--- config.mk ---
export PLATFORM = ihp-sg13g2
export DESIGN_NAME = temp_avg_filter
export DESIGN_NICKNAME = d
export VERILOG_FILES = /design/src/rtl/temp_pkg.sv /design/src/rtl/tick_gen.sv /design/src/rtl/temp_avg_filter.sv
export SDC_FILE = /design/constraint.sdc
export NUM_CORES = 1
export LEC_CHECK = 0
export BUFFER_PORTS_ARGS = -buffer_cell sg13g2_buf_2
export CAP_MARGIN = 25
export CORE_UTILIZATION = 55
export CTS_CLUSTER_SIZE = 7
export DETAILED_ROUTE_END_ITERATION = 16
export GPL_TIMING_DRIVEN = 0
export PLACE_DENSITY = 0.78
export SYNTH_ARGS = -nofsm -noshare
export SYNTH_HDL_FRONTEND = slang
export SYNTH_SLANG_ARGS = --single-unit
--- constraint.sdc ---
create_clock -name clk -period 2.6 [get_ports clk]
set_input_delay 0.52 -clock clk [delete_from_list [all_inputs] [get_ports clk]]
set_output_delay 0.52 -clock clk [all_outputs]
set_load 0.03 [all_outputs]
--- src/rtl/temp_pkg.sv ---
// Shared types and constants for the temperature sample-and-average path.
// Temperatures are signed 13-bit values in 1/16 degC steps.
package temp_pkg;

  localparam int TEMP_W         = 13;
  localparam int DECI_W         = 16;
  localparam int AVG_DEPTH_LOG2 = 3;
  localparam int AVG_DEPTH      = 1 << AVG_DEPTH_LOG2;
  localparam int SUM_W          = 16;

  typedef logic signed [TEMP_W-1:0] temp_t;

  typedef enum logic {
    EMPTY = 1'b0,
    RUN   = 1'b1
  } state_t;

  // |raw| * 10 / 16, with a 17-bit intermediate so that -4096 maps to 2560
  function automatic logic [DECI_W-1:0] raw_to_deci(input temp_t raw);
    logic [TEMP_W+3:0] ext;
    logic [TEMP_W+3:0] mag;
    logic [TEMP_W+3:0] prod;
    ext  = {{4{raw[TEMP_W-1]}}, raw};
    mag  = raw[TEMP_W-1] ? (17'd0 - ext) : ext;
    prod = mag * 17'd10;
    return {3'b000, prod[TEMP_W+3:4]};
  endfunction

endpackage

--- src/rtl/tick_gen.sv ---
// Free-running sample tick: one-cycle pulse on the terminal count of a
// 0..SAMPLE_CYCLES-1 counter.
module tick_gen #(
  parameter int SAMPLE_CYCLES = 100_000_000
) (
  input  logic clk,
  input  logic reset_n,
  output logic tick_o
);

  localparam int              CNT_W = $clog2(SAMPLE_CYCLES);
  localparam logic [CNT_W-1:0] LAST = CNT_W'(SAMPLE_CYCLES - 1);

  logic [CNT_W-1:0] cnt_q;

  // Wrapping sample counter
  always_ff @(posedge clk or negedge reset_n) begin
    if (!reset_n) begin
      cnt_q <= '0;
    end else if (cnt_q == LAST) begin
      cnt_q <= '0;
    end else begin
      cnt_q <= cnt_q + CNT_W'(1);
    end
  end

  assign tick_o = (cnt_q == LAST);

endmodule

--- src/rtl/temp_avg_filter.sv ---
// 8-deep moving average of sensor temperature with min/max tracking and
// conversion to tenths of a degree; upd pulses 3 cycles after each accepted tick.
module temp_avg_filter
  import temp_pkg::*;
#(
  parameter int SAMPLE_CYCLES = 100_000_000,
  parameter int MISS_LIMIT    = 4
) (
  input  logic              clk,
  input  logic              reset_n,
  input  logic [TEMP_W-1:0] temp_in,
  input  logic              temp_rdy,
  input  logic              temp_err,
  input  logic              clear_minmax,
  output logic [DECI_W-1:0] avg_deci,
  output logic              avg_neg,
  output logic [TEMP_W-1:0] avg_raw,
  output logic [TEMP_W-1:0] min_raw,
  output logic [TEMP_W-1:0] max_raw,
  output logic              valid,
  output logic              upd
);

  localparam logic [3:0] MISS_LAST = 4'(MISS_LIMIT);

  logic tick_s;
  logic accept_s;
  temp_t sample_s;
  logic signed [SUM_W-1:0] sum_next_s;

  state_t                    state_q;
  temp_t                     ring_q [AVG_DEPTH];
  logic signed [SUM_W-1:0]   sum_q;
  logic [AVG_DEPTH_LOG2-1:0] wr_ptr_q;
  logic [3:0]                miss_q;
  logic                      s1_q;
  logic                      first_q;
  logic                      valid_q;

  temp_t             avg_d, avg_q;
  logic [DECI_W-1:0] deci_d, deci_q;
  logic              neg_q;
  logic              s2_q;

  temp_t min_q, max_q;
  logic  upd_q;
  logic  clr_pend_q;
  logic  clr_now_s;

  tick_gen #(.SAMPLE_CYCLES(SAMPLE_CYCLES)) u_tick_gen (
    .clk    (clk),
    .reset_n(reset_n),
    .tick_o (tick_s)
  );

  assign sample_s   = temp_t'(temp_in);
  assign accept_s   = tick_s & temp_rdy & ~temp_err;
  assign sum_next_s = sum_q
                    - {{(SUM_W-TEMP_W){ring_q[wr_ptr_q][TEMP_W-1]}}, ring_q[wr_ptr_q]}
                    + {{(SUM_W-TEMP_W){sample_s[TEMP_W-1]}}, sample_s};

  // Fill/run state machine owning the ring, running sum and stale detection
  always_ff @(posedge clk or negedge reset_n) begin
    if (!reset_n) begin
      state_q  <= EMPTY;
      for (int i = 0; i < AVG_DEPTH; i++) ring_q[i] <= '0;
      sum_q    <= '0;
      wr_ptr_q <= '0;
      miss_q   <= '0;
      s1_q     <= 1'b0;
      first_q  <= 1'b0;
      valid_q  <= 1'b0;
    end else begin
      s1_q <= 1'b0;
      if (s2_q) begin
        first_q <= 1'b0;
        valid_q <= 1'b1;
      end
      case (state_q)
        EMPTY: begin
          if (accept_s) begin
            for (int i = 0; i < AVG_DEPTH; i++) ring_q[i] <= sample_s;
            sum_q    <= {sample_s, 3'b000};
            wr_ptr_q <= '0;
            miss_q   <= '0;
            s1_q     <= 1'b1;
            first_q  <= 1'b1;
            state_q  <= RUN;
          end
        end
        RUN: begin
          if (accept_s) begin
            ring_q[wr_ptr_q] <= sample_s;
            sum_q    <= sum_next_s;
            wr_ptr_q <= wr_ptr_q + 3'd1;
            miss_q   <= '0;
            s1_q     <= 1'b1;
          end else if (tick_s) begin
            if (miss_q + 4'd1 == MISS_LAST) begin
              miss_q  <= '0;
              valid_q <= 1'b0;
              state_q <= EMPTY;
            end else begin
              miss_q <= miss_q + 4'd1;
            end
          end
        end
        default: state_q <= EMPTY;
      endcase
    end
  end

  assign avg_d  = sum_q[SUM_W-1:3];
  assign deci_d = raw_to_deci(avg_d);

  // Average and display conversion stage
  always_ff @(posedge clk or negedge reset_n) begin
    if (!reset_n) begin
      avg_q  <= '0;
      deci_q <= '0;
      neg_q  <= 1'b0;
      s2_q   <= 1'b0;
    end else begin
      s2_q <= s1_q;
      if (s1_q) begin
        avg_q  <= avg_d;
        deci_q <= deci_d;
        neg_q  <= avg_d[TEMP_W-1];
      end
    end
  end

  // A clear seen on the same edge that loads min/max takes effect immediately
  assign clr_now_s = clr_pend_q | clear_minmax;

  // Min/max tracking and result strobe
  always_ff @(posedge clk or negedge reset_n) begin
    if (!reset_n) begin
      min_q      <= '0;
      max_q      <= '0;
      upd_q      <= 1'b0;
      clr_pend_q <= 1'b0;
    end else begin
      upd_q <= s2_q;
      if (s2_q) begin
        clr_pend_q <= 1'b0;
        if (first_q || clr_now_s) begin
          min_q <= avg_q;
          max_q <= avg_q;
        end else begin
          if (avg_q < min_q) min_q <= avg_q;
          if (avg_q > max_q) max_q <= avg_q;
        end
      end else if (clear_minmax) begin
        clr_pend_q <= 1'b1;
      end
    end
  end

  assign avg_raw  = avg_q;
  assign avg_deci = deci_q;
  assign avg_neg  = neg_q;
  assign min_raw  = min_q;
  assign max_raw  = max_q;
  assign valid    = valid_q;
  assign upd      = upd_q;

endmodule

== Yosys cells after proc, flatten, opt, wreduce, memory -nomap -nowiden ==
Index checks and enable logic that the tools add are counted.

* $add $sub $neg: 6
* $mul: 1
* $lt $le $gt $ge: 4
* Eq/ne operators: 5
* Mux-type cells: 41
* Bitwise logic cells: 6
* Reduce and logical (&&, ||, !) cells: 9

{| class="wikitable"
|+ Operators with widths
! operator !! count
|-
| 2-to-1 mux 104 bit || 2
|-
| case mux 104 bit (2 select lines) || 1
|-
| bitwise mux 104 bit || 1
|-
| 2-to-1 mux 13 bit || 7
|-
| binary-select mux 13 bit (select 3 bit) || 1
|-
| demux 13 bit (select 3 bit) || 1
|-
| 2-to-1 mux 16 bit || 2
|-
| case mux 16 bit (2 select lines) || 1
|-
| adder 27 x 1 -> 27 bit, second input constant || 1
|-
| equality test 27 bit, second input constant || 1
|-
| 2-to-1 mux 27 bit || 1
|-
| multiplier 17 x 3 -> 16 bit, second input constant || 1
|-
| 2-to-1 mux 17 bit || 1
|-
| adder 16 bit || 1
|-
| 2-to-1 mux 4 bit || 4
|-
| subtractor 16 bit || 1
|-
| 2-to-1 mux 1 bit || 14
|-
| subtractor 1 x 13 -> 14 bit, first input constant || 1
|-
| greater-than comparator 13 bit || 1
|-
| less-than comparator 13 bit || 1
|-
| case mux 4 bit (2 select lines) || 1
|-
| AND reduction 2 bit || 4
|-
| 2-to-1 mux 3 bit || 2
|-
| case mux 3 bit (2 select lines) || 1
|-
| other kinds (15) || 20
|}

* Register bits after elaboration: 214
* Bits of input ports: 18
* Output and inout port bits: 58
* Logic and storage cells: 96

== Depth between registers and ports, before layout ==
* Word-level depth: 8
* Gate-level depth with buffers: 20
* Mapped depth without buffers: 15

== By module ==
From an unflattened synthesis, not the netlist that was laid out.

* Cells, all modules: 1309
* Area total of the unflattened synthesis: 22806.4 µm²

{| class="wikitable"
|+ By module, submodules not included
! module !! times used !! cells an instance !! area an instance (µm²) !! sequential area each (µm²)
|-
| temp_avg_filter || 1 || 1182 || 20313.5 || 9062.9
|-
| tick_gen || 1 || 127 || 2493.0 || 1322.7
|}

== Worst setup path before layout ==
OpenSTA, ideal clock, no wires.

* Path type: reg-to-reg
* Start: register wr_ptr_q[0]
* End: register sum_q[15]
* Library setup time: 0.120 ns
* Arrival: 2.431 ns
* Required time: 2.480 ns
* Path slack: 0.049 ns
* Cell stages (with the launch flop): 19
* Path buffers: 3
* Period minus slack after synthesis: 2.551 ns
* Path through: dfrbpq_1 -> buf_16 -> mux2_1 -> mux4_1 -> nand2b_1 -> a21oi_1 -> a21o_1 -> buf_4 -> o21ai_1 -> a221oi_1 -> a21oi_2 -> o21ai_1 -> a22oi_1 -> buf_4 -> o21ai_1 -> o21ai_1 -> and3_2 -> nor4_2 -> nand3b_1

* Longest elaborated chain between the ends: 8

{| class="wikitable"
|+ RTL lines
! element !! line !! RTL
|-
| from (decl) || temp_avg_filter.sv:34 || <nowiki>logic [AVG_DEPTH_LOG2-1:0] wr_ptr_q;</nowiki>
|-
| from (signal assigned) || temp_avg_filter.sv:95 || <nowiki>wr_ptr_q <= wr_ptr_q + 3'd1;</nowiki>
|-
| inverter 3 -> 4 bit (implied by the code) || temp_avg_filter.sv:59 || <nowiki>- {{(SUM_W-TEMP_W){ring_q[wr_ptr_q][TEMP_W-1]}}, ring_q[wr_ptr_q]}</nowiki>
|-
| binary-select mux 13 bit (select 3 bit) || temp_avg_filter.sv:59 ||
|-
| 2-to-1 mux 13 bit (implied by the code) (2 in series) || temp_avg_filter.sv:59 ||
|-
| subtractor 16 bit || temp_avg_filter.sv:59 ||
|-
| adder 16 bit || temp_avg_filter.sv:60 || <nowiki>+ {{(SUM_W-TEMP_W){sample_s[TEMP_W-1]}}, sample_s};</nowiki>
|-
| 2-to-1 mux 16 bit || temp_avg_filter.sv:92 || <nowiki>if (accept_s) begin</nowiki>
|-
| case mux 16 bit (2 select lines) || temp_avg_filter.sv:79 || <nowiki>case (state_q)</nowiki>
|-
| to (signal assigned) || temp_avg_filter.sv:83 || <nowiki>sum_q <= {sample_s, 3'b000};</nowiki>
|-
| to (signal assigned) || temp_avg_filter.sv:94 || <nowiki>sum_q <= sum_next_s;</nowiki>
|-
| to (decl) || temp_avg_filter.sv:33 || <nowiki>logic signed [SUM_W-1:0] sum_q;</nowiki>
|}

No other way between the ends. The select of a mux whose other input is x is not followed.
A chain may end at the register's enable or synchronous reset.

== Worst setup path after layout ==
Ends and elaborated chain as after synthesis.

==> impl_metrics.json <==
{
  "outcome": "finished with violations",
  "violations": "negative setup slack",
  "wl_metal3_um": 21900,
  "period_needed_ps": 2850,
  "period_share_pct": 110,
  "ctsHtreeMaxLevel": 3,
  "cts_buffer_depth": 3,
  "dr_wl_metal4_um": 3760,
  "drt_iter0_markers": 1006,
  "crit_arrival_ps": 3020,
  "synth_xor_area_share_pct": 6.88,
  "path_max_fanout": 8,
  "start_kind": "register",
  "worstMarginPinSlew_ps": 329,
  "place_inst": 1580,
  "num_rows": 53,
  "via_count": 11437,
  "grt_pass1_vias": 11186,
  "crit_required_ps": 2770,
  "synth_comb_area_leader": "simple AND/OR/NAND/NOR gates",
  "setup_ws_ps": -253,
  "drc_errors": 0,
  "synth-compound-area-share_pct": 14.1,
  "whs_endpoint": "s2_q",
  "via_per_inst": 6.75,
  "fp.dieArea_sq_um": 56900,
  "drive_gt1_share_pct": 12.9,
  "grt_max_degree": 9,
  "hold_slack_ps": 216,
  "crit_type": "register to register",
  "diodes": 0,
  "reg2reg_from": "wr_ptr_q[0]",
  "grt_pass1_wl_um": 78800,
  "fp.dieW_um": 239,
  "power_density_nw_per_um2": 288,
  "max_slew_margin_pct": 86.9,
  "hold_violations": 0,
  "wirelength_um": 51100,
  "maxCapViolations": 0,
  "clk_latency_ps": 290,
  "overflow": 0,
  "routedLengthmetal2_um": 25500,
  "ctsRootBufferMaster": "buf_8",
  "synth-simple-area-share_pct": 17.1,
  "cp-end-kind": "register",
  "first_pass_iters": 5,
  "gp_congestion": 0.489,
  "routedWlPerCell_um": 30.2,
  "rsz0062_at_grt": "true",
  "coreArea_sq_um": 40700,
  "fin_nets": 1713,
  "synth-seq-cells": 212,
  "port-buffer-count": 68,
  "r2r_cells": 22,
  "numCtsBuffers": 40,
  "p_leak_nw": 1070,
  "nWellTaps": 0,
  "cts_sinks": 212,
  "syn_inst": 1397,
  "r2r_slack_ps": -250,
  "antenna_found_initial": 0,
  "vdd_drop_max_v": 0.0198,
  "slew_viol_final": 0,
  "seq_area_frac_synth_pct": 45.6,
  "r2r_end": "sum_q[15]",
  "initial_core_util_pct": 56.0,
  "cts_tree": "built",
  "synth.cell_area_sq_um": 22800,
  "synth.mux.area_fraction_pct": 9.84,
  "finalSetupViolations": 7,
  "dp_hpwl_um": 37600,
  "io_pins": 76,
  "yosys_warnings": 1,
  "cts_hold_buf": 0,
  "areaGrowthSynthToFinish_pct": 18.0,
  "fanout_violations": 0,
  "fmax_ghz": 0.350,
  "finalNonFillerCells": 1695,
  "avgSynthCellArea_sq_um": 16.3,
  "ant_nets": 0,
  "n_fill_cell": 1878,
  "grt_usage_pct": 11.7,
  "hold_depth": 0,
  "hold_start": "s1_q",
  "synth_ff_type": "dfrbpq_1",
  "hold_path.class": "register to register",
  "worst_clock_skew_ps": 12.1,
  "clk_pin_slew_ps": 20,
  "die_h_um": 239,
  "synth_cell_types": 40
}
==> cells in the final DEF (no fill, tap or decap), types with 36 or more instances in the layout <==
master / count
a21oi_1: 69
a22oi_1: 36
buf_1: 238
buf_16: 38
buf_2: 90
dfrbpq_1: 210
inv_1: 60
mux2_1: 112
nand2_1: 160
nor2_1: 89
o21ai_1: 175
xnor2_1: 78
==> layer usage <==
metal	up-vias	GRT usage, %	share of wire (%)
Metal1	5560	-	-
Metal2	5315	29.4	50
Metal3	548	17.8	43
Metal4	14	0.880	7.4
Metal5	-	0	0.13
==> synth_stat cells (11+ instances only) <==
cell	instances	area, sq um
a21o_1	17	216
a21oi_1	77	699
a221oi_1	21	305
a22oi_1	36	391
and2_1	25	227
buf_1	84	610
buf_4	11	160
dfrbpq_1	212	10400
inv_1	60	327
mux2_1	113	2050
nand2_1	163	1180
nand2b_1	29	263
nand3_1	21	191
nand4_1	14	152
nor2_1	96	697
nor2b_1	21	191
nor3_1	29	263
nor4_1	12	131
o21ai_1	175	1590
or2_1	13	118
xnor2_1	78	1130
xor2_1	30	435
==> state kept, by name, summed over array words and instances, names as in the netlist, 3 cells and up <==
name              flops
miss_q                4
ring_q              104
sum_q                16
u_tick_gen.cnt_q     27
min_raw              13
wr_ptr_q              3
max_raw              13
avg_deci             12
avg_raw              13
==> worst max path at each step <==
stage,to,slack [ps],depth (start not counted),from
after floorplan,sum_q[15],50,18,wr_ptr_q[0]
after global placement,min_raw[8],-790,1,reset_n
after detailed placement,sum_q[14],-1070,22,wr_ptr_q[0]
after CTS,sum_q[14],-90,21,wr_ptr_q[0]
after global routing,sum_q[14],-400,23,wr_ptr_q[0]
final,sum_q[15],-250,22,wr_ptr_q[0]
==> cell families after synthesis <==
logic type | Yosys count
flops | 212
mux | 118
xor+xnor | 108
compound gates | 327
buf+inv | 172
other cells | 1
simple gates | 459
==> final cells by class <==
class                      count  area, sq um  area share, %
buffer                       106         1140           4.24
timing repair buffer         256         2200           8.16
tie                            4         29.0          0.108
clock buffer                  42         1710           6.36
inverter                      63          359           1.34
sequential                   212        10400           38.6
multi-input combinational   1012        11100           41.2
==> worst max-delay path, cell delays in order, from the launching register on <==
cell and delay [ps]:
dfrbpq_2 190, buf_16 90, buf_16 70, buf_16 70, and2_1 70, mux4_1 250
nand2b_2 150, buf_1 90, a21oi_2 70, a21o_1 90, buf_4 100, o21ai_1 90
a221oi_1 230, a21oi_2 150, o21ai_1 160, a22oi_1 100, buf_4 100, buf_1 70
a221oi_1 150, o21ai_1 150, a21oi_2 110, nor4_2 60, nand3b_1 100
==> report_power, final <==
group	internal (mW)	switching (mW)
clock network	2.09	1.02
logic	0.0859	0.155
registers	4.40	0.000184
==> repair_timing <==
item                       in CTS  in global routing
pin swaps                      35                 14
setup endpoints to repair      15                 91
gates cloned                    0                  0
setup buffers                  68                 16
resized for setup              45                 35
==> per-stage QoR <==
stage	setup slack [ps]	utilization [%]	instance area, sq um	total power, mW	setup TNS (ps)
5_1_grt	-401	66.1	26900	7.90	-2450
2_1_floorplan	49.1	-	22800	4.55	0
3_5_place_dp	-1070	59.6	24200	4.64	-6500
3_3_place_gp	-787	57.6	23400	4.64	-140980
6_report	-253	66.1	26900	7.75	-1380
4_1_cts	-90.6	65.6	26700	7.73	-151
Power figures use the tool's default switching activity.
